The PDK used here is IHP SG13G2 with a modified .lib file: the timing, capacitance and power values were changed, while the .lef, .gds and wire RC files are unchanged. All results below are for the modified .lib, and differ from what the original PDK gives.

<file path="src/rtl/weight_update_pkg.sv">
// Shared constants and FSM state type for the output-layer weight-update stage.
// All fixed-point values are scaled by SCALE (x1000).
package weight_update_pkg;

    localparam int N_OUT = 5;
    localparam int N_HID = 8;
    localparam int SCALE = 1000;
    localparam int D_W   = 10;
    localparam int W_W   = 16;

    typedef enum logic [2:0] {
        IDLE  = 3'd0,
        READ  = 3'd1,
        CALC  = 3'd2,
        WRITE = 3'd3,
        DONE  = 3'd4
    } state_e;

endpackage

</file>
<file path="src/rtl/weight_delta_calc.sv">
// Combinational weight step: two truncating x1000 multiplies, then a signed
// add/subtract at W_W+1 bits saturated back to the signed W_W range.
module weight_delta_calc #(
    parameter int W_W = weight_update_pkg::W_W
) (
    input  logic signed [W_W-1:0]                   w,
    input  logic        [weight_update_pkg::D_W-1:0] delta,
    input  logic        [weight_update_pkg::D_W-1:0] hid,
    input  logic        [weight_update_pkg::D_W-1:0] lr,
    input  logic                                    sign,
    output logic signed [W_W-1:0]                   w_new
);
    import weight_update_pkg::*;

    localparam int P_W  = 2 * D_W;
    localparam int Q_W  = D_W + 1;
    localparam int DP_W = 2 * D_W + 1;

    // A sign mismatch between the two top bits means the W_W+1 sum left the W_W range.
    function automatic logic signed [W_W-1:0] sat_weight(input logic signed [W_W:0] v);
        logic signed [W_W-1:0] r;
        if (v[W_W] != v[W_W-1]) begin
            if (v[W_W]) begin
                r = {1'b1, {(W_W-1){1'b0}}};
            end else begin
                r = {1'b0, {(W_W-1){1'b1}}};
            end
        end else begin
            r = v[W_W-1:0];
        end
        return r;
    endfunction

    logic        [P_W-1:0]  prod_s;
    logic        [Q_W-1:0]  p_scaled_s;
    logic        [DP_W-1:0] dw_prod_s;
    logic        [Q_W-1:0]  dw_s;
    logic signed [W_W:0]    w_ext_s;
    logic signed [W_W:0]    dw_ext_s;
    logic signed [W_W:0]    sum_s;

    // Scaled delta-weight and saturated update.
    always_comb begin
        prod_s     = P_W'(delta) * P_W'(hid);
        p_scaled_s = Q_W'(prod_s / P_W'(SCALE));
        dw_prod_s  = DP_W'(p_scaled_s) * DP_W'(lr);
        dw_s       = Q_W'(dw_prod_s / DP_W'(SCALE));
        w_ext_s    = {w[W_W-1], w};
        dw_ext_s   = $signed({{(W_W+1-Q_W){1'b0}}, dw_s});
        if (sign) begin
            sum_s = w_ext_s - dw_ext_s;
        end else begin
            sum_s = w_ext_s + dw_ext_s;
        end
        w_new = sat_weight(sum_s);
    end

endmodule

</file>
<file path="src/rtl/weight_update_out.sv">
// Output-layer weight update: latches deltas, activations and learning rate on
// start, then read-modify-writes every weight serially (READ, CALC, WRITE).
module weight_update_out #(
    parameter int N_OUT = weight_update_pkg::N_OUT,
    parameter int N_HID = weight_update_pkg::N_HID,
    parameter int W_W   = weight_update_pkg::W_W,
    parameter int A_W   = $clog2(N_OUT * N_HID)
) (
    input  logic                                              clk,
    input  logic                                              rst_n,
    input  logic                                              start,
    input  logic [0:N_OUT-1]                                  sign0,
    input  logic [N_OUT-1:0][weight_update_pkg::D_W-1:0]      delta0,
    input  logic [N_HID-1:0][weight_update_pkg::D_W-1:0]      hid_out,
    input  logic [weight_update_pkg::D_W-1:0]                 lr,
    output logic [A_W-1:0]                                    w_addr,
    output logic                                              w_rd_en,
    input  logic signed [W_W-1:0]                             w_rd_data,
    output logic                                              w_wr_en,
    output logic signed [W_W-1:0]                             w_wr_data,
    output logic                                              busy,
    output logic                                              done
);
    import weight_update_pkg::*;

    localparam int JW = (N_OUT > 1) ? $clog2(N_OUT) : 1;
    localparam int IW = (N_HID > 1) ? $clog2(N_HID) : 1;

    state_e                  state_r;
    state_e                  state_s;
    logic [JW-1:0]           j_r;
    logic [JW-1:0]           j_s;
    logic [IW-1:0]           i_r;
    logic [IW-1:0]           i_s;
    logic                    latch_s;
    logic [A_W-1:0]          addr_s;

    logic [0:N_OUT-1]              sign_r;
    logic [N_OUT-1:0][D_W-1:0]     delta_r;
    logic [N_HID-1:0][D_W-1:0]     hid_r;
    logic [D_W-1:0]                lr_r;

    logic signed [W_W-1:0]   w_new_s;
    logic [A_W-1:0]          w_addr_r;
    logic                    w_rd_en_r;
    logic                    w_wr_en_r;
    logic signed [W_W-1:0]   w_wr_data_r;
    logic                    busy_r;
    logic                    done_r;

    weight_delta_calc #(
        .W_W (W_W)
    ) u_calc (
        .w     (w_rd_data),
        .delta (delta_r[j_r]),
        .hid   (hid_r[i_r]),
        .lr    (lr_r),
        .sign  (sign_r[j_r]),
        .w_new (w_new_s)
    );

    // Next-state and index update; i walks hidden inputs, j walks output neurons.
    always_comb begin
        state_s = state_r;
        i_s     = i_r;
        j_s     = j_r;
        latch_s = 1'b0;
        case (state_r)
            IDLE: begin
                if (start) begin
                    state_s = READ;
                    i_s     = {IW{1'b0}};
                    j_s     = {JW{1'b0}};
                    latch_s = 1'b1;
                end else begin
                    state_s = IDLE;
                end
            end
            READ:  state_s = CALC;
            CALC:  state_s = WRITE;
            WRITE: begin
                if (i_r < IW'(N_HID - 1)) begin
                    i_s     = i_r + IW'(1);
                    state_s = READ;
                end else if (j_r < JW'(N_OUT - 1)) begin
                    i_s     = {IW{1'b0}};
                    j_s     = j_r + JW'(1);
                    state_s = READ;
                end else begin
                    state_s = DONE;
                end
            end
            DONE:    state_s = IDLE;
            default: state_s = IDLE;
        endcase
    end

    // Address of the weight the next cycle works on.
    always_comb begin
        addr_s = A_W'(j_s) * A_W'(N_HID) + A_W'(i_s);
    end

    // State, index counters and operand latches.
    always_ff @(posedge clk or negedge rst_n) begin
        if (!rst_n) begin
            state_r <= IDLE;
            i_r     <= {IW{1'b0}};
            j_r     <= {JW{1'b0}};
            sign_r  <= '0;
            delta_r <= '0;
            hid_r   <= '0;
            lr_r    <= {D_W{1'b0}};
        end else begin
            state_r <= state_s;
            i_r     <= i_s;
            j_r     <= j_s;
            if (latch_s) begin
                sign_r  <= sign0;
                delta_r <= delta0;
                hid_r   <= hid_out;
                lr_r    <= lr;
            end
        end
    end

    // Outputs are registered from the next state so strobes line up with READ/WRITE.
    always_ff @(posedge clk or negedge rst_n) begin
        if (!rst_n) begin
            w_addr_r    <= {A_W{1'b0}};
            w_rd_en_r   <= 1'b0;
            w_wr_en_r   <= 1'b0;
            w_wr_data_r <= {W_W{1'b0}};
            busy_r      <= 1'b0;
            done_r      <= 1'b0;
        end else begin
            w_rd_en_r <= (state_s == READ);
            w_wr_en_r <= (state_s == WRITE);
            busy_r    <= (state_s != IDLE);
            done_r    <= (state_s == DONE);
            if (state_s == READ || state_s == CALC || state_s == WRITE) begin
                w_addr_r <= addr_s;
            end else begin
                w_addr_r <= {A_W{1'b0}};
            end
            if (state_r == CALC) begin
                w_wr_data_r <= w_new_s;
            end
        end
    end

    assign w_addr    = w_addr_r;
    assign w_rd_en   = w_rd_en_r;
    assign w_wr_en   = w_wr_en_r;
    assign w_wr_data = w_wr_data_r;
    assign busy      = busy_r;
    assign done      = done_r;

endmodule
</file>
<file path="config.mk">
export PLATFORM = ihp-sg13g2
export DESIGN_NAME = weight_update_out
export DESIGN_NICKNAME = d
export VERILOG_FILES = /design/src/rtl/weight_update_pkg.sv /design/src/rtl/weight_delta_calc.sv /design/src/rtl/weight_update_out.sv
export SDC_FILE = /design/constraint.sdc
export NUM_CORES = 1
export LEC_CHECK = 0
export BUFFER_PORTS_ARGS = -buffer_cell sg13g2_buf_2
export CORE_MARGIN = 30
export CORE_UTILIZATION = 60
export DETAILED_ROUTE_END_ITERATION = 10
export HOLD_SLACK_MARGIN = 0.08
export LIB_FILES = /design/modified/sg13g2_stdcell_typ_1p20V_25C.lib
export PLACE_DENSITY = 0.78
export SLEW_MARGIN = 20
export SYNTH_ARGS = -nofsm -noshare
export SYNTH_HDL_FRONTEND = slang
export SYNTH_SLANG_ARGS = --single-unit
</file>
<file path="constraint.sdc">
create_clock -name clk -period 31.8 [get_ports clk]
set_input_delay 1.59 -clock clk [delete_from_list [all_inputs] [get_ports clk]]
set_output_delay 1.59 -clock clk [all_outputs]
set_load 0.1 [all_outputs]
</file>
<file path="ihp-sg13g2_excerpts/config.mk">
# Excerpt of ihp-sg13g2/config.mk
# The design's config.mk overrides what is set with ?=.
export DONT_USE_CELLS += \
sg13g2_lgcp_1 \
sg13g2_sighold \
sg13g2_slgcp_1 \
sg13g2_dfrbp_2
export MIN_ROUTING_LAYER    ?= Metal2
export MAX_ROUTING_LAYER    ?= Metal5
</file>
<file path="ihp-sg13g2_excerpts/tech.lef">
# Excerpt of ihp-sg13g2/lef/sg13g2_tech.lef
LAYER Metal1
  TYPE ROUTING ;
  DIRECTION HORIZONTAL ;
  PITCH 0.42 ;
  WIDTH 0.16 ;
END Metal1
LAYER Metal2
  TYPE ROUTING ;
  DIRECTION VERTICAL ;
  PITCH 0.48 ;
  WIDTH 0.20 ;
END Metal2
LAYER Metal3
  TYPE ROUTING ;
  DIRECTION HORIZONTAL ;
  PITCH 0.42 ;
  WIDTH 0.20 ;
END Metal3
LAYER Metal4
  TYPE ROUTING ;
  DIRECTION VERTICAL ;
  PITCH 0.48 ;
  WIDTH 0.20 ;
END Metal4
LAYER Metal5
  TYPE ROUTING ;
  DIRECTION HORIZONTAL ;
  PITCH 0.42 ;
  WIDTH 0.20 ;
END Metal5
# Excerpt of ihp-sg13g2/lef/sg13g2_stdcell.lef
SITE CoreSite
  CLASS CORE ;
  SIZE 0.48 BY 3.78 ;
END CoreSite
</file>
<file path="ihp-sg13g2_excerpts/setRC.tcl">
# Excerpt of ihp-sg13g2/setRC.tcl
# kohm/um and pF/um, for estimates until the routed wires are extracted.
set_layer_rc -layer Metal2 -resistance 2.53519E-03 -capacitance 1.69121E-04
set_layer_rc -layer Metal3 -resistance 1.54329E-03 -capacitance 1.82832E-04
set_layer_rc -layer Metal4 -resistance 6.31424E-04 -capacitance 1.66454E-04
set_layer_rc -layer Metal5 -resistance 6.84051E-04 -capacitance 8.57431E-05
set_wire_rc -signal -resistance 2.07259E-03 -capacitance 1.73072E-04
set_wire_rc -clock -resistance 2.48603E-03 -capacitance 1.44812E-04
</file>
<file path="ihp-sg13g2_excerpts/modified/cells.lib">
/* modified .lib: these are not the original PDK's values */
/* An excerpt, not the whole library; the values are the modified ones that the flow read. Cells:
   for some kinds of gate, the type with the most total area after synthesis (run 1). It also covers
   part of the worst setup path after synthesis (run 1). Delay tables are given for some arcs of
   that path, cut to the rows and columns near its slews and loads. Where several tables fit an
   arc's edges, the slowest sets its delay; tables that set no delay on this path are left out. The
   other tables are samples, cut to their first index points. Everything else is left out. */
/* /design/modified/sg13g2_stdcell_typ_1p20V_25C.lib (modified) */
library (sg13g2_stdcell_typ_1p20V_25C) {
  delay_model : table_lookup;
  capacitive_load_unit (1,pf);
  leakage_power_unit : "1pW";
  time_unit : "1ns";
  voltage_unit : "1V";
  nom_voltage : 1.2;
  power_lut_template (POWER_7x7ds1) {
    variable_1 : input_transition_time;
    variable_2 : total_output_net_capacitance;
  }
  lu_table_template (TIMING_DELAY_7x7ds1) {
    variable_1 : input_net_transition;
    variable_2 : total_output_net_capacitance;
  }
  power_lut_template (passive_POWER_7x1ds1) {
    variable_1 : input_transition_time;
  }
  cell (sg13g2_a21oi_1) {
    area : 9.072;
    cell_leakage_power : 93.8711;
    pin (Y) {
      direction : "output";
      function : "!((A1*A2)+B1)";
      max_capacitance : 0.3;
    }
    pin (A1) {
      direction : "input";
      capacitance : 0.00452088;
    }
    pin (A2) {
      direction : "input";
      capacitance : 0.00457424;
    }
    pin (B1) {
      direction : "input";
      capacitance : 0.00431743;
    }
  }
  cell (sg13g2_a221oi_1) {
    area : 14.5152;
    pin (Y) {
      direction : "output";
      function : "!((A1*A2)+(B1*B2)+C1)";
      max_capacitance : 0.3;
      timing () {
        related_pin : "C1";
        timing_sense : negative_unate;
        timing_type : combinational;
        when : "(!A1 * !A2 * B1 * !B2)";
        cell_rise (TIMING_DELAY_7x7ds1) {
          index_1 ("0.0186, 0.0966, 0.174");
          index_2 ("0.001, 0.0234, 0.039");
          values ( \
            "0.0669189, 0.250674, 0.375867", \
            "0.0981567, 0.286198, 0.411939", \
            "0.120221, 0.321472, 0.447085" \
          );
        }
      }
    }
    pin (A1) {
      direction : "input";
      capacitance : 0.00444983;
    }
    pin (A2) {
      direction : "input";
      capacitance : 0.00450371;
    }
    pin (B1) {
      direction : "input";
      capacitance : 0.00438679;
    }
    pin (B2) {
      direction : "input";
      capacitance : 0.00453089;
    }
    pin (C1) {
      direction : "input";
      capacitance : 0.00428385;
    }
  }
  cell (sg13g2_and2_1) {
    area : 9.072;
    cell_leakage_power : 147.243;
    pin (X) {
      direction : "output";
      function : "(A*B)";
      max_capacitance : 0.3;
      timing () {
        related_pin : "B";
        timing_sense : positive_unate;
        timing_type : combinational;
        cell_fall (TIMING_DELAY_7x7ds1) {
          index_1 ("0.0186, 0.0966");
          index_2 ("0.001, 0.0234");
          values ( \
            "0.0897094, 0.172229", \
            "0.142154, 0.226325" \
          );
        }
      }
    }
    pin (A) {
      direction : "input";
      capacitance : 0.00292394;
    }
    pin (B) {
      direction : "input";
      capacitance : 0.00291654;
    }
  }
  cell (sg13g2_buf_1) {
    area : 7.2576;
    cell_leakage_power : 104.801;
    pin (X) {
      direction : "output";
      function : "A";
      max_capacitance : 0.3;
      timing () {
        related_pin : "A";
        timing_sense : positive_unate;
        timing_type : combinational;
        cell_rise (TIMING_DELAY_7x7ds1) {
          index_1 ("0.0186, 0.0966");
          index_2 ("0.001, 0.0234, 0.039");
          values ( \
            "0.05318, 0.123387, 0.170013", \
            "0.0887825, 0.159674, 0.206376" \
          );
        }
      }
    }
    pin (A) {
      direction : "input";
      capacitance : 0.00221812;
    }
  }
  cell (sg13g2_dfrbpq_1) {
    area : 48.9888;
    cell_leakage_power : 551.357;
    pin (Q) {
      direction : "output";
      function : "IQ";
      max_capacitance : 0.3;
      timing () {
        related_pin : "CLK";
        timing_sense : non_unate;
        timing_type : rising_edge;
        cell_rise (TIMING_DELAY_7x7ds1) {
          index_1 ("0.0186, 0.0966, 0.174");
          index_2 ("0.001, 0.0234");
          values ( \
            "0.242284, 0.343412", \
            "0.300519, 0.402538", \
            "0.340306, 0.442138" \
          );
        }
      }
    }
    pin (CLK) {
      direction : "input";
      capacitance : 0.00285277;
      internal_power () {
        rise_power (passive_POWER_7x1ds1) {
          index_1 ("0.0186, 0.0966");
          values ( \
            "0.010384, 0.0100209" \
          );
        }
      }
    }
    pin (D) {
      direction : "input";
      capacitance : 0.00146221;
    }
    pin (RESET_B) {
      direction : "input";
      capacitance : 0.00523926;
    }
    ff (IQ,IQN) {
      clear : "RESET_B'";
      clocked_on : "CLK";
      next_state : "D";
    }
  }
  cell (sg13g2_inv_1) {
    area : 5.4432;
    cell_leakage_power : 64.8933;
    pin (Y) {
      direction : "output";
      function : "!(A)";
      max_capacitance : 0.3;
      timing () {
        related_pin : "A";
        timing_sense : negative_unate;
        timing_type : combinational;
        cell_rise (TIMING_DELAY_7x7ds1) {
          index_1 ("0.0186, 0.0966");
          index_2 ("0.001, 0.0234, 0.039");
          values ( \
            "0.0289962, 0.119705, 0.180673", \
            "0.0561651, 0.179604, 0.243002" \
          );
        }
      }
    }
    pin (A) {
      direction : "input";
      capacitance : 0.00395708;
    }
  }
  cell (sg13g2_mux2_1) {
    area : 18.144;
    cell_leakage_power : 199.535;
    pin (X) {
      direction : "output";
      function : "(!S*A0)+(S*A1)";
      max_capacitance : 0.3;
      timing () {
        related_pin : "S";
        timing_sense : negative_unate;
        timing_type : combinational;
        when : "(A0 * !A1)";
        cell_fall (TIMING_DELAY_7x7ds1) {
          index_1 ("0.0186, 0.0966");
          index_2 ("0.001, 0.0234");
          values ( \
            "0.128905, 0.190356", \
            "0.159953, 0.221337" \
          );
        }
      }
      internal_power () {
        related_pin : "S";
        rise_power (POWER_7x7ds1) {
          index_1 ("0.0186, 0.0966, 0.174");
          index_2 ("0.001, 0.0234");
          values ( \
            "0.0115275, 0.0120109", \
            "0.0114115, 0.0118703", \
            "0.0113719, 0.0117408" \
          );
        }
      }
    }
    pin (A0) {
      direction : "input";
      capacitance : 0.00336447;
    }
    pin (A1) {
      direction : "input";
      capacitance : 0.00349038;
    }
    pin (S) {
      direction : "input";
      capacitance : 0.00611088;
    }
  }
  cell (sg13g2_nand2_1) {
    area : 7.2576;
    cell_leakage_power : 99.9321;
    pin (Y) {
      direction : "output";
      function : "!(A*B)";
      max_capacitance : 0.3;
    }
    pin (A) {
      direction : "input";
      capacitance : 0.00300137;
    }
    pin (B) {
      direction : "input";
      capacitance : 0.00309724;
    }
  }
  cell (sg13g2_nand2_2) {
    area : 10.8864;
    pin (Y) {
      direction : "output";
      function : "!(A*B)";
      max_capacitance : 0.6;
      timing () {
        related_pin : "B";
        timing_sense : negative_unate;
        timing_type : combinational;
        cell_fall (TIMING_DELAY_7x7ds1) {
          index_1 ("0.0186, 0.0966, 0.174");
          index_2 ("0.001, 0.0468");
          values ( \
            "0.0385708, 0.153163", \
            "0.0659588, 0.195676", \
            "0.0813352, 0.231958" \
          );
        }
      }
    }
    pin (A) {
      direction : "input";
      capacitance : 0.00581528;
    }
    pin (B) {
      direction : "input";
      capacitance : 0.00594166;
    }
  }
  cell (sg13g2_nor2_1) {
    area : 7.2576;
    cell_leakage_power : 69.6557;
    pin (Y) {
      direction : "output";
      function : "!(A+B)";
      max_capacitance : 0.3;
    }
    pin (A) {
      direction : "input";
      capacitance : 0.00361841;
    }
    pin (B) {
      direction : "input";
      capacitance : 0.00347368;
    }
  }
  cell (sg13g2_nor3_2) {
    area : 16.3296;
    pin (Y) {
      direction : "output";
      function : "!(A+B+C)";
      max_capacitance : 0.6;
      timing () {
        related_pin : "A";
        timing_sense : negative_unate;
        timing_type : combinational;
        cell_fall (TIMING_DELAY_7x7ds1) {
          index_1 ("0.0186, 0.0966, 0.174");
          index_2 ("0.001, 0.0468");
          values ( \
            "0.036256, 0.111883", \
            "0.0781266, 0.177015", \
            "0.102611, 0.227588" \
          );
        }
      }
    }
    pin (A) {
      direction : "input";
      capacitance : 0.00685403;
    }
    pin (B) {
      direction : "input";
      capacitance : 0.00684464;
    }
    pin (C) {
      direction : "input";
      capacitance : 0.0066305;
    }
  }
  cell (sg13g2_o21ai_1) {
    area : 9.072;
    cell_leakage_power : 82.316;
    pin (Y) {
      direction : "output";
      function : "!((A1+A2)*B1)";
      max_capacitance : 0.3;
      timing () {
        related_pin : "A1";
        timing_sense : negative_unate;
        timing_type : combinational;
        cell_fall (TIMING_DELAY_7x7ds1) {
          index_1 ("0.174, 0.3294");
          index_2 ("0.001, 0.0234");
          values ( \
            "0.148312, 0.340392", \
            "0.183925, 0.420006" \
          );
        }
      }
    }
    pin (A1) {
      direction : "input";
      capacitance : 0.00441673;
    }
    pin (A2) {
      direction : "input";
      capacitance : 0.00437619;
    }
    pin (B1) {
      direction : "input";
      capacitance : 0.00420462;
    }
  }
  cell (sg13g2_or3_1) {
    area : 12.7008;
    cell_leakage_power : 82.9076;
    pin (X) {
      direction : "output";
      function : "(A+B+C)";
      max_capacitance : 0.3;
    }
    pin (A) {
      direction : "input";
      capacitance : 0.00280177;
    }
    pin (B) {
      direction : "input";
      capacitance : 0.00272984;
    }
    pin (C) {
      direction : "input";
      capacitance : 0.00259533;
    }
  }
  cell (sg13g2_or4_1) {
    area : 14.5152;
    pin (X) {
      direction : "output";
      function : "(A+B+C+D)";
      max_capacitance : 0.3;
      timing () {
        related_pin : "B";
        timing_sense : positive_unate;
        timing_type : combinational;
        cell_rise (TIMING_DELAY_7x7ds1) {
          index_1 ("0.0966, 0.174, 0.3294, 0.6408");
          index_2 ("0.001, 0.0234, 0.039");
          values ( \
            "0.166511, 0.272187, 0.339779", \
            "0.210148, 0.317659, 0.385166", \
            "0.27364, 0.385177, 0.452093", \
            "0.363796, 0.485668, 0.55255" \
          );
        }
      }
    }
    pin (A) {
      direction : "input";
      capacitance : 0.00279488;
    }
    pin (B) {
      direction : "input";
      capacitance : 0.00269692;
    }
    pin (C) {
      direction : "input";
      capacitance : 0.00266154;
    }
    pin (D) {
      direction : "input";
      capacitance : 0.00257287;
    }
  }
  cell (sg13g2_xnor2_1) {
    area : 14.5152;
    cell_leakage_power : 173.343;
    pin (Y) {
      direction : "output";
      function : "!(A^B)";
      max_capacitance : 0.3;
      timing () {
        related_pin : "A";
        timing_sense : non_unate;
        timing_type : combinational;
        cell_rise (TIMING_DELAY_7x7ds1) {
          index_1 ("0.0186, 0.0966, 0.174");
          index_2 ("0.001, 0.0234, 0.039");
          values ( \
            "0.0511323, 0.17523, 0.259766", \
            "0.0770215, 0.205468, 0.290346", \
            "0.0931044, 0.231585, 0.317196" \
          );
        }
      }
      internal_power () {
        related_pin : "B";
        rise_power (POWER_7x7ds1) {
          index_1 ("0.0186, 0.0966");
          index_2 ("0.001, 0.0234");
          values ( \
            "0.0131252, 0.0130706", \
            "0.0125688, 0.0128289" \
          );
        }
      }
    }
    pin (A) {
      direction : "input";
      capacitance : 0.00674615;
    }
    pin (B) {
      direction : "input";
      capacitance : 0.00610597;
    }
  }
}
</file>
(results with the modified .lib)
-- Word level (Yosys, flattened, before mapping)
Index checks and enable logic that the tools add are counted.
- add/subtract/negate cells: 5
- $mul: 2
- divide/modulo/power cells: 2
- magnitude comparators: 5
- equal/unequal tests: 8
- shift operators: 0
- multiplexer cells: 25
- bitwise gates (word level): 1
- reductions and logical operators: 4
- operators with widths (cell ; count):
    10-bit binary-select mux with 3-bit select ; 2
    16-bit two-way mux ; 2
    3-bit two-way mux ; 8
    21-bit by 10-bit divider with 21-bit output (second input constant) ; 1
    11-bit by 10-bit multiplier with 21-bit output ; 1
    20-bit by 10-bit divider with 20-bit output (second input constant) ; 1
    10-bit by 10-bit multiplier with 20-bit output ; 1
    10-bit two-way mux ; 2
    16-bit by 12-bit adder with 17-bit output ; 1
    17-bit two-way mux ; 1
    16-bit by 12-bit subtractor with 17-bit output ; 1
    3-bit by 2-bit equality test with 1-bit output (second input constant) ; 4
    3-bit one-hot mux with 2 select lines ; 2
    3-bit one-hot mux with 4 select lines ; 1
    3-bit by 4-bit < comparator with 1-bit output (second input constant) ; 2
    3-bit by 1-bit adder with 3-bit output (second input constant) ; 2
    6-bit by 3-bit adder with 6-bit output ; 1
    3-bit by 1-bit equality test with 1-bit output (second input constant) ; 2
    3-bit < comparator (second input constant) ; 2
    6-bit two-way mux ; 1
    1-bit two-way mux ; 5
    4-bit greater-or-equal comparator (second input constant) ; 1
    3-bit NOT with 4-bit output ; 1
    1-bit binary-select mux with 3-bit select ; 1
    5 further kinds ; 6
- register bits: 180
- latch bits: 0
- bits in writable memories: 0
- ROM bits: 0
- output and inout port bits: 26
- logic and storage cells: 76
- memories: 0

-- Depth between registers and ports, before layout
Gate-level depths: netlist (run 1).
- word-level depth: 10
- depth in mapped cells: 155
- depth with buffers taken out: 99

-- Hierarchy
From an unflattened synthesis (run 1), not the netlist that was laid out.
- cells, all modules: 3799
- area, all modules: 48731.0 um2
- modules (own cells, without submodules) (module ; instances ; cells an instance ; area an instance (um2) ; sequential area each (um2)):
    weight_delta_calc ; 1 ; 3308 ; 34308.8 ; 0.0
    weight_update_out ; 1 ; 491 ; 14422.2 ; 8769.0

-- Least setup slack after synthesis (run 1)
OpenSTA, ideal clock, no wires.
- path type: reg-to-reg
- start: reg j_r[2]
- end: reg w_wr_data_r[13] (netlist: w_wr_data[13])
- setup time: 0.186 ns
- data arrival time: 22.272 ns
- slack: 9.342 ns
- cell stages (with the launch flop): 133
- clock period less this slack: 22.458 ns
- cell sequence: dfrbpq_1 > buf_4 > buf_16 > mux2_1 > a22oi_1 > buf_4 > nand2_2 > buf_8 > a221oi_1 > or4_1 > buf_1 > nand4_1 > buf_2 > xnor2_1 > xnor2_1 > buf_2 > a221oi_1 > o21ai_1 > [... 97 more ...] > a221oi_1 > buf_4 > o21ai_1 > xor2_1 > nor2b_1 > o21ai_1 > and4_1 > buf_4 > o21ai_1 > a21oi_2 > a221oi_1 > nor3_2 > a221oi_1 > o21ai_1 > o21ai_1 > o21ai_1 > and2_1 > a21o_1
- cells in the longest elaborated chain, start to end: 10
- elaborated cells between the ends (all ways): 16
- classes of those cells: add/sub (2); mul (2); div (2); eq/ne (1); mux (8); bitwise (1)
- ends and longest elaborated chain (what ; line ; text):
    start: declaration ; weight_update_out.sv:31 ; logic [JW-1:0] j_r;
    start signal: assignment ; weight_update_out.sv:108 ; j_r <= {JW{1'b0}};
    start signal: assignment ; weight_update_out.sv:116 ; j_r <= j_s;
    10-bit binary-select mux with 3-bit select ; weight_update_out.sv:55 ; .delta (delta_r[j_r]),
    10-bit two-way mux (implied by the code) ; weight_update_out.sv:55 ;
    10-bit by 10-bit multiplier with 20-bit output ; weight_delta_calc.sv:44 ; prod_s = P_W'(delta) * P_W'(hid);
    20-bit by 10-bit divider with 20-bit output ; weight_delta_calc.sv:45 ; p_scaled_s = Q_W'(prod_s / P_W'(SCALE));
    11-bit by 10-bit multiplier with 21-bit output ; weight_delta_calc.sv:46 ; dw_prod_s = DP_W'(p_scaled_s) * DP_W'(lr);
    21-bit by 10-bit divider with 21-bit output ; weight_delta_calc.sv:47 ; dw_s = Q_W'(dw_prod_s / DP_W'(SCALE));
    16-bit by 12-bit adder with 17-bit output or 16-bit by 12-bit subtractor with 17-bit output (tied branches) ; weight_delta_calc.sv:53, weight_delta_calc.sv:51 ;
    17-bit two-way mux * ; weight_delta_calc.sv:50 ; if (sign) begin
    16-bit two-way mux or 1-bit inequality test (tied branches) ; weight_delta_calc.sv:23, weight_delta_calc.sv:22 ;
    16-bit two-way mux * ; weight_delta_calc.sv:22 ; if (v[W_W] != v[W_W-1]) begin
    end signal: assignment ; weight_update_out.sv:132 ; w_wr_data_r <= {W_W{1'b0}};
    end signal: assignment ; weight_update_out.sv:146 ; w_wr_data_r <= w_new_s;
    end: declaration ; weight_update_out.sv:47 ; logic signed [W_W-1:0] w_wr_data_r;
Mark *: on every way between the ends. The rest lies on a longest branch, timed or not. The select of a mux whose other input is x is not followed.
A chain may end at the register's enable or synchronous reset.

-- Worst setup path in the final report (run 1)
- start: reg i_r[0]
- end: reg w_wr_data_r[1] (netlist: w_wr_data[1])
- cells in the longest elaborated chain, start to end: 10
- elaborated cells between the ends (all ways): 12
- classes of those cells: add/sub (2); mul (2); div (2); eq/ne (1); mux (5)
- ends and longest elaborated chain (what ; line ; text):
    start: declaration ; weight_update_out.sv:33 ; logic [IW-1:0] i_r;
    start signal: assignment ; weight_update_out.sv:107 ; i_r <= {IW{1'b0}};
    start signal: assignment ; weight_update_out.sv:115 ; i_r <= i_s;
    10-bit binary-select mux with 3-bit select * ; weight_update_out.sv:56 ; .hid (hid_r[i_r]),
    10-bit two-way mux (implied by the code) * ; weight_update_out.sv:56 ;
    10-bit by 10-bit multiplier with 20-bit output * ; weight_delta_calc.sv:44 ;
    20-bit by 10-bit divider with 20-bit output * ; weight_delta_calc.sv:45 ;
    11-bit by 10-bit multiplier with 21-bit output * ; weight_delta_calc.sv:46 ;
    21-bit by 10-bit divider with 21-bit output * ; weight_delta_calc.sv:47 ;
    16-bit by 12-bit adder with 17-bit output or 16-bit by 12-bit subtractor with 17-bit output (tied branches) ; weight_delta_calc.sv:53, weight_delta_calc.sv:51 ;
    17-bit two-way mux * ; weight_delta_calc.sv:50 ;
    16-bit two-way mux or 1-bit inequality test (tied branches) ; weight_delta_calc.sv:23, weight_delta_calc.sv:22 ;
    16-bit two-way mux * ; weight_delta_calc.sv:22 ;
Marks and branches as above.

-- The excerpt's cells in the synthesized netlist (run 1)
- instances and area (library cell ; count ; area of all instances (um2)):
    dfrbpq_1 ; 179 ; 8769.0
    mux2_1 ; 250 ; 4536.0
    xnor2_1 ; 296 ; 4296.5
    o21ai_1 ; 357 ; 3238.7
    nand2_1 ; 415 ; 3011.9
    a21oi_1 ; 279 ; 2531.1
    nor2_1 ; 307 ; 2228.1
    a221oi_1 ; 133 ; 1930.5
    buf_1 ; 257 ; 1865.2
    and2_1 ; 151 ; 1369.9
    inv_1 ; 171 ; 930.8
    or3_1 ; 50 ; 635.0
    or4_1 ; 20 ; 290.3
    nor3_2 ; 16 ; 261.3
    nand2_2 ; 6 ; 65.3
    other types (30) ; 1311 ; 15628.2
    all cells ; 4198 ; 51587.8

-- Cell delays on the worst setup path before layout (run 1)
OpenSTA, ideal clock, no wires.
- path type: reg-to-reg
- clock arrival at the launching flip-flop: 0.0000 ns
- arcs (library cell ; arc ; transitions ; input transition (ns) ; fanout ; load capacitance (pF) ; arc delay (ns) ; arrival at the output (ns)):
    dfrbpq_1 ; CLK->Q ; rise->rise ; 0.0000 ; 1 ; 0.0038 ; 0.2409 ; 0.2409
    buf_4 ; A->X ; rise->rise ; 0.0432 ; 3 ; 0.0275 ; 0.1131 ; 0.3540
    buf_16 ; A->X ; rise->rise ; 0.0483 ; 10 ; 0.0712 ; 0.0902 ; 0.4442
    mux2_1 ; S->X ; rise->fall ; 0.0350 ; 1 ; 0.0044 ; 0.1446 ; 0.5889
    a22oi_1 ; B1->Y ; fall->rise ; 0.0368 ; 1 ; 0.0038 ; 0.0888 ; 0.6777
    buf_4 ; A->X ; rise->rise ; 0.0817 ; 8 ; 0.0368 ; 0.1436 ; 0.8213
    nand2_2 ; B->Y ; rise->fall ; 0.0588 ; 2 ; 0.0127 ; 0.0839 ; 0.9052
    buf_8 ; A->X ; fall->fall ; 0.0698 ; 10 ; 0.0424 ; 0.1093 ; 1.0145
    a221oi_1 ; A1->Y ; fall->rise ; 0.0351 ; 4 ; 0.0146 ; 0.2586 ; 1.2731
    or4_1 ; B->X ; rise->rise ; 0.2743 ; 1 ; 0.0022 ; 0.2573 ; 1.5303
    buf_1 ; A->X ; rise->rise ; 0.0468 ; 3 ; 0.0094 ; 0.0924 ; 1.6228
    nand4_1 ; C->Y ; rise->fall ; 0.0524 ; 1 ; 0.0025 ; 0.1179 ; 1.7407
    [... 109 more ...] ; -- ; -- ; -- ; -- ; -- ; -- ; --
    and4_1 ; B->X ; fall->fall ; 0.0744 ; 1 ; 0.0035 ; 0.1494 ; 20.3284
    buf_4 ; A->X ; fall->fall ; 0.0387 ; 3 ; 0.0122 ; 0.0855 ; 20.4139
    o21ai_1 ; A1->Y ; fall->rise ; 0.0270 ; 2 ; 0.0125 ; 0.2483 ; 20.6622
    a21oi_2 ; A2->Y ; rise->fall ; 0.2676 ; 3 ; 0.0126 ; 0.1500 ; 20.8122
    a221oi_1 ; C1->Y ; fall->rise ; 0.1020 ; 1 ; 0.0068 ; 0.1484 ; 20.9606
    nor3_2 ; A->Y ; rise->fall ; 0.1702 ; 3 ; 0.0152 ; 0.1397 ; 21.1003
    a221oi_1 ; C1->Y ; fall->rise ; 0.0928 ; 4 ; 0.0178 ; 0.2372 ; 21.3375
    o21ai_1 ; A1->Y ; rise->fall ; 0.3167 ; 3 ; 0.0124 ; 0.2994 ; 21.6369
    o21ai_1 ; A2->Y ; fall->rise ; 0.2075 ; 1 ; 0.0046 ; 0.2392 ; 21.8761
    o21ai_1 ; A2->Y ; rise->fall ; 0.1819 ; 1 ; 0.0029 ; 0.1424 ; 22.0185
    and2_1 ; B->X ; fall->fall ; 0.0796 ; 1 ; 0.0041 ; 0.1423 ; 22.1608
    a21o_1 ; A1->X ; fall->fall ; 0.0377 ; 1 ; 0.0015 ; 0.1108 ; 22.2716
- data arrival time: 22.2716 ns
- data required time: 31.6138 ns
- slack: 9.3422 ns

(results with the modified .lib)
==> flow_summary_export.csv, run 1 <==
group,metric,value,unit
route,drt_drc_violations_left,0,
run,maxCapViolCount,0,
timing,tns,0,ns
yosys,synth_area_leader_cell,"dfrbpq_1",
floorplan,design.die.area,0.125,sq mm
worst_setup_path,start_kind,"flop",
timing,slew_violations,0,
timing,min_period,29.66,ns
cells_and_area,n_antenna_cell,0,
floorplan,io_pins,190,
timing,fmax,33.7,MHz
cells_and_area,n_fill_cell,4568,
floorplan,fp-row-count,77,
worst_setup_path,end_kind,"flop",
yosys,yosys.cell_types.count,45,
worst_setup_path,critical_path_class,"flop to flop",
clocking,cts.reportedPaths.clkPinSlew,0.02,ns
yosys,netlist_area,0.0516,sq mm
yosys,synth.most_common_cell,"nand2_1",
grt,grt.busiest_layer,"Metal2",
worst_setup_path,path_common_cell,"o21ai_1",
cells_and_area,seq_area,0.00877,sq mm
cells_and_area,fin_util,61.1,%
grt,grtUsagemetal2,27.4,%
clocking,holdBufCountCts,0,
timing,period_share,93.3,%
yosys,synth_cells,4198,
grt,grt.overflow.total,0,
clocking,cts_max_level,5,
clocking,cts_tree,"built",
timing,slew_headroom,46.9,%
worst_setup_path,slowest_stage,"o21ai_1",
route,routed-via-count,29900,
clocking,cts_buffer_depth,3,
cells_and_area,syn_to_final_growth,0.942,%
min_path,hp-class,"flop to flop",
yosys,yosysWarningCount,1,
route,drt-pass1-iter-count,5,
timing,setup_viol,0,
route,drt_iter0_drc,2337,
clocking,cts_root_buf,"buf_16",
yosys,syn_area_per_cell,12.3,sq um
grt,grt_pass1_wl,186,mm
yosys,seq_area_frac_synth,17.0,%
yosys,yosys_register_bits,179,
grt,antenna_found_initial,1,
floorplan,die_w,353,microns
floorplan,n_tap_cell,0,
placed_design,gp_congestion,0.618,
worst_setup_path,max_stage_delay,0.46,ns
cells_and_area,drive_above_1_share,8.38,%
worst_setup_path,crit_arrival,29.73,ns
clocking,cts_buffers,49,
grt,grt_start_max_net_pins,17,
route,wirelength,121,mm
yosys,synth_ff_type,"dfrbpq_1",
clocking,clock_sinks,179,
floorplan,initial_core_util,60.5,%
floorplan,fp.coreArea,0.0852,sq mm
route,vias_per_cell,7.12,
cells_and_area,multi_input_area,0.0363,sq mm
placed_design,io_buffer_count,189,
timing,hold_violations,0,
grt,grt_pass1_vias,28300,
grt,metal4_usage,0.746,%
yosys,synthTopCellsByCount,"nand2_1, o21ai_1, nor2_1",
route,ant_nets,0,
timing,rsz0062_at_grt,"false",
cells_and_area,num-nets-final,4352,
route,wl_per_cell,28.8,microns
timing,fin_skew,0.0139,ns
worst_setup_path,worstPathRequired,31.88,ns
outcome,status,"complete, but fails checks",
yosys,synth_area_leaders,"dfrbpq_1, mux2_1, xnor2_1",
grt,track_usage,12.0,%
worst_setup_path,crit_fanout,8,
timing,tightest_slew,1.33,ns
yosys,synth_top_area_share,17.0,%
clocking,clock_latency,0.32,ns
grt,grt_use_metal3,20.6,%
yosys,syn_nets,4362,
floorplan,die_h,353,microns
placed_design,dp_hpwl,92.3,mm
timing,drv_fanout,1,
outcome,violations,"fanout limit",
==> layer usage <==
metal | wire length [microns] | vias to the layer above
Metal2 | 55600 | 14000
Metal4 | 7630 | 31
Metal3 | 57300 | 1259
Metal1 | - | 14600
Metal5 | 232 | -
==> state kept, by name, summed over array words and instances, names as in the netlist, 2 cells and up <==
| name | flops |
|---|---|
| j_r | 3 |
| state_r | 2 |
| delta_r | 50 |
| w_wr_data | 16 |
| hid_r | 80 |
| w_addr | 6 |
| lr_r | 10 |
| i_r | 3 |
| sign_r | 5 |
==> through the flow <==
step / area (sq um) / setup slack, ns / hold slack, ns / cells
6_report: 52100 / 2.14 / 0.432 / 4199
5_1_grt: 52100 / 0.0268 / 0.442 / 4199
4_1_cts: 51900 / 1.76 / 0.438 / 4175
3_5_place_dp: 49500 / 2.11 / 0.427 / 4113
3_3_place_gp: 49500 / 3.14 / 0.426 / 4113
2_1_floorplan: 51600 / 9.34 / 0.409 / 4198
==> path summary, 6_finish.rpt <==
kind	depth (start not counted)	startpoint	slack [ns]	endpoint
setup / recovery	112	i_r[0]	2.14	w_wr_data[1]
hold / removal	1	hid_r[4]	0.43	hid_r[4]
setup reg to reg	112	i_r[0]	2.14	w_wr_data[1]
hold reg to reg	1	hid_r[4]	0.43	hid_r[4]
max in group asynchronous	5	rst_n	28.97	delta_r[24]
min in group asynchronous	1	rst_n	1.63	hid_r[62]
==> final cells by class <==
| class | count | share of cell area (%) |
|---|---|---|
| timing repair buffer | 450 | 6.95 |
| clock buffer | 62 | 4.49 |
| multi-input combinational | 3327 | 69.8 |
| sequential | 179 | 16.8 |
| inverter | 181 | 1.94 |
==> worst max-delay path, delay by kind of cell, from the launching register on <==
family	cells	cell delay, ns
AO/OA/AOI/OAI	44	11.59
buffers and inverters	15	3.35
XOR/XNOR	9	2.08
AND/OR/NAND/NOR	39	10.84
flip-flops	1	0.36
multiplexers	5	1.19
==> logic make-up after synthesis <==
family	count (synthesis)	share of synthesized area (%)
multiplexers	262	9.68
AO/OA/AOI/OAI	1044	21.3
flip-flops	179	17.0
AND/OR/NAND/NOR	1647	28.8
buffers and inverters	692	12.6
XOR/XNOR	374	10.5
==> layout by cell type (no fill, tap or decap), types with 2 or more instances in the layout <==
cell      count
inv_4         2
nand3_1     145
nand3b_1     34
mux2_1      250
buf_2       209
a221oi_1    133
nor4_2       12
a21oi_2      20
or3_2         3
nand2_2       6
a22oi_1     123
nor3_2       17
nor2b_1      49
nand2_1     415
or2_1        65
a21oi_1     279
inv_1       171
nor2_1      306
and3_1       39
xnor2_1     296
or3_1        50
buf_16       49
dfrbpq_1    179
mux4_1       12
and2_1      151
o21ai_1     357
buf_1       254
nand4_1      70
nor2_2       11
and3_2        8
a21o_1      131
xor2_1       78
nor3_1       94
nor2b_2       4
inv_2         8
and4_1       27
nor4_1       38
nand2b_1     81
or4_1        20
==> what timing repair did <==
item | 4_1_cts | 5_1_grt
setup endpoints to repair | 0 | 16
setup buffers | 0 | 24
endpoints found under the hold margin | 0 | 0
resized for setup | 0 | 5
Power of run 1 is not shown: default switching activity piles up to over one toggle a cycle in this logic, so the estimate is an artifact.
==> run 2: changes to the inputs <==
--- a/config.mk
+++ b/config.mk
@@ -8,6 +8,7 @@
 export BUFFER_PORTS_ARGS = -buffer_cell sg13g2_buf_2
 export CORE_MARGIN = 30
 export CORE_UTILIZATION = 60
+export CTS_BUF_LIST = sg13g2_buf_4 sg13g2_buf_8
 export DETAILED_ROUTE_END_ITERATION = 10
 export HOLD_SLACK_MARGIN = 0.08
 export LIB_FILES = /design/modified/sg13g2_stdcell_typ_1p20V_25C.lib
(results with the modified .lib)
==> run 2 against run 1 <==
  * Hold slack better by 0.0042 ns
  * Fmax grew 0.56%
  * Clock-buffer cell count stayed put
  * The flow still finishes with violations (fanout limit)
  * Clock skew rose by 0.0045 ns
  * Cell area shrank 2.0%
  * Sequential share of layout area grew 0.35 points
  * Core utilization shrank 1.2 points
  * Global-route usage fell by 0.60 points
==> flow_summary_export.csv, run 2 (synthesized netlist as in run 1, its figures left out) <==
group,metric,value,unit
min_path,holdPathStages,1,
cells_and_area,n_antenna_cell,0,
min_path,holdPathEnd,"hid_r[4]",
timing,rsz0062_at_grt,"false",
worst_setup_path,critical_path.top_delay_family,"compound AO/OA/AOI/OAI gates",
cells_and_area,seq_area,0.00877,sq mm
timing,slew_violations,0,
timing,fin_skew,0.0184,ns
worst_setup_path,slowest_stage,"o21ai_1",
grt,metal4_usage,0.381,%
route,drt-pass1-iter-count,5,
worst_setup_path,critical_path_class,"flop to flop",
route,vias_per_cell,6.96,
cells_and_area,multi_input_area,0.0363,sq mm
placed_design,dp_hpwl,92.3,mm
timing,min_period,29.49,ns
cells_and_area,layout_common_cells,"nand2_1, o21ai_1, nor2_1",
cells_and_area,largest_reg_flops,80,
worst_setup_path,max_stage_delay,0.46,ns
worst_setup_path,r2r_setup_slack,2.31,ns
route,drt_drc_violations_left,0,
floorplan,fp.coreArea,0.0852,sq mm
cells_and_area,drive_above_1_share,8.35,%
min_path,hold_path_startpoint,"hid_r[4]",
cells_and_area,final_common_cell,"nand2_1",
timing,tightest_slew,1.32,ns
grt,grt_pass1_wl,178,mm
route,wl_per_cell,27.4,microns
cells_and_area,syn_to_final_growth,-1.09,%
timing,hold_violations,0,
clocking,cts_root_buf,"buf_8",
worst_setup_path,regToRegEndpoint,"w_wr_data[3]",
worst_setup_path,end_kind,"flop",
outcome,status,"complete, but fails checks",
grt,track_usage,11.4,%
worst_setup_path,crit_arrival,29.61,ns
grt,antenna_found_initial,1,
placed_design,gp_congestion,0.618,
worst_setup_path,crit_buf_inv,13,
clocking,clock_latency,0.34,ns
worst_setup_path,path_common_cell,"o21ai_1",
floorplan,fp-row-count,77,
route,routed-via-count,29200,
floorplan,design.die.area,0.125,sq mm
grt,grtUsagemetal2,25.7,%
floorplan,io_pins,190,
grt,grt_pass1_vias,28000,
clocking,cts_buffers,49,
timing,setup_viol,0,
route,drt_iter0_drc,2177,
grt,grt_start_max_net_pins,17,
min_path,hp-class,"flop to flop",
floorplan,initial_core_util,60.5,%
cells_and_area,top_register,"hid_r",
floorplan,die_h,353,microns
clocking,cts_tree,"built",
clocking,cts.reportedPaths.clkPinSlew,0.03,ns
worst_setup_path,worstPathRequired,31.92,ns
worst_setup_path,r2r-start,"i_r[0]",
timing,tns,0,ns
route,ant_nets,0,
worst_setup_path,worstRegToRegCells,110,
route,wirelength,115,mm
clocking,clock_sinks,179,
timing,period_share,92.7,%
timing,slew_headroom,47.6,%
floorplan,n_tap_cell,0,
clocking,holdBufCountCts,0,
outcome,violations,"fanout limit",
worst_setup_path,crit_fanout,8,
cells_and_area,num-nets-final,4345,
grt,grt_use_metal3,20.1,%
timing,fmax,33.9,MHz
worst_setup_path,start_kind,"flop",
cells_and_area,n_fill_cell,4722,
clocking,cts_buffer_depth,3,
floorplan,die_w,353,microns
clocking,cts_max_level,5,
grt,grt.busiest_layer,"Metal2",
placed_design,io_buffer_count,189,
run,maxCapViolCount,0,
timing,drv_fanout,1,
grt,grt.overflow.total,0,
[run 2: worst max path at each step]
stage                 from            end  slack, ns  cells past startpoint
global placement    i_r[2]   w_wr_data[1]       3.14                    106
CTS                 i_r[2]   w_wr_data[3]       1.94                    105
floorplan           j_r[2]  w_wr_data[13]       9.34                    132
finish              i_r[0]   w_wr_data[3]       2.31                    110
global route        i_r[0]   w_wr_data[1]       0.03                    108
detailed placement  i_r[0]   w_wr_data[5]       2.11                    103
[run 2: final cells by class]
class / instances / area share, %
sequential: 179 / 17.2
inverter: 181 / 1.98
multi-input combinational: 3327 / 71.2
clock buffer: 62 / 2.63
timing repair buffer: 443 / 6.99
[run 2: through the flow]
| stage | hold slack (ns) | setup WS, ns | utilization [%] | instances | area [sq um] |
|---|---|---|---|---|---|
| after floorplan | 0.409 | 9.34 | - | 4198 | 51600 |
| after global placement | 0.426 | 3.14 | 58.1 | 4113 | 49500 |
| after detailed placement | 0.427 | 2.11 | 58.1 | 4113 | 49500 |
| after CTS | 0.441 | 1.94 | 59.7 | 4175 | 50900 |
| after global routing | 0.447 | 0.0267 | 59.9 | 4192 | 51000 |
| final | 0.436 | 2.31 | 59.9 | 4192 | 51000 |
[run 2: routing by layer]
metal / vias to the layer above / part of all wire, % / wire length [microns]
Metal1: 14600 / - / -
Metal2: 13500 / 46 / 52700
Metal3: 1062 / 49 / 55800
Metal4: 21 / 5.1 / 5890
Metal5: - / 0.23 / 262
[run 2: what timing repair did]
| action | in CTS | in global routing |
|---|---|---|
| gates resized for setup | 0 | 5 |
| setup buffers | 0 | 17 |
| endpoints found under the setup margin | 0 | 16 |
[run 2: worst register-to-register path, delay by kind of cell (launching register included)]
| kind | cells | stage delay (ns) |
|---|---|---|
| AOI/OAI and AO/OA | 44 | 12.07 |
| and+or+nand+nor | 40 | 10.99 |
| buffers and inverters | 13 | 3.04 |
| xor gates and xnor gates | 8 | 1.70 |
| muxes | 5 | 1.13 |
| DFF | 1 | 0.35 |
Power of run 2 is left out for the same reason.
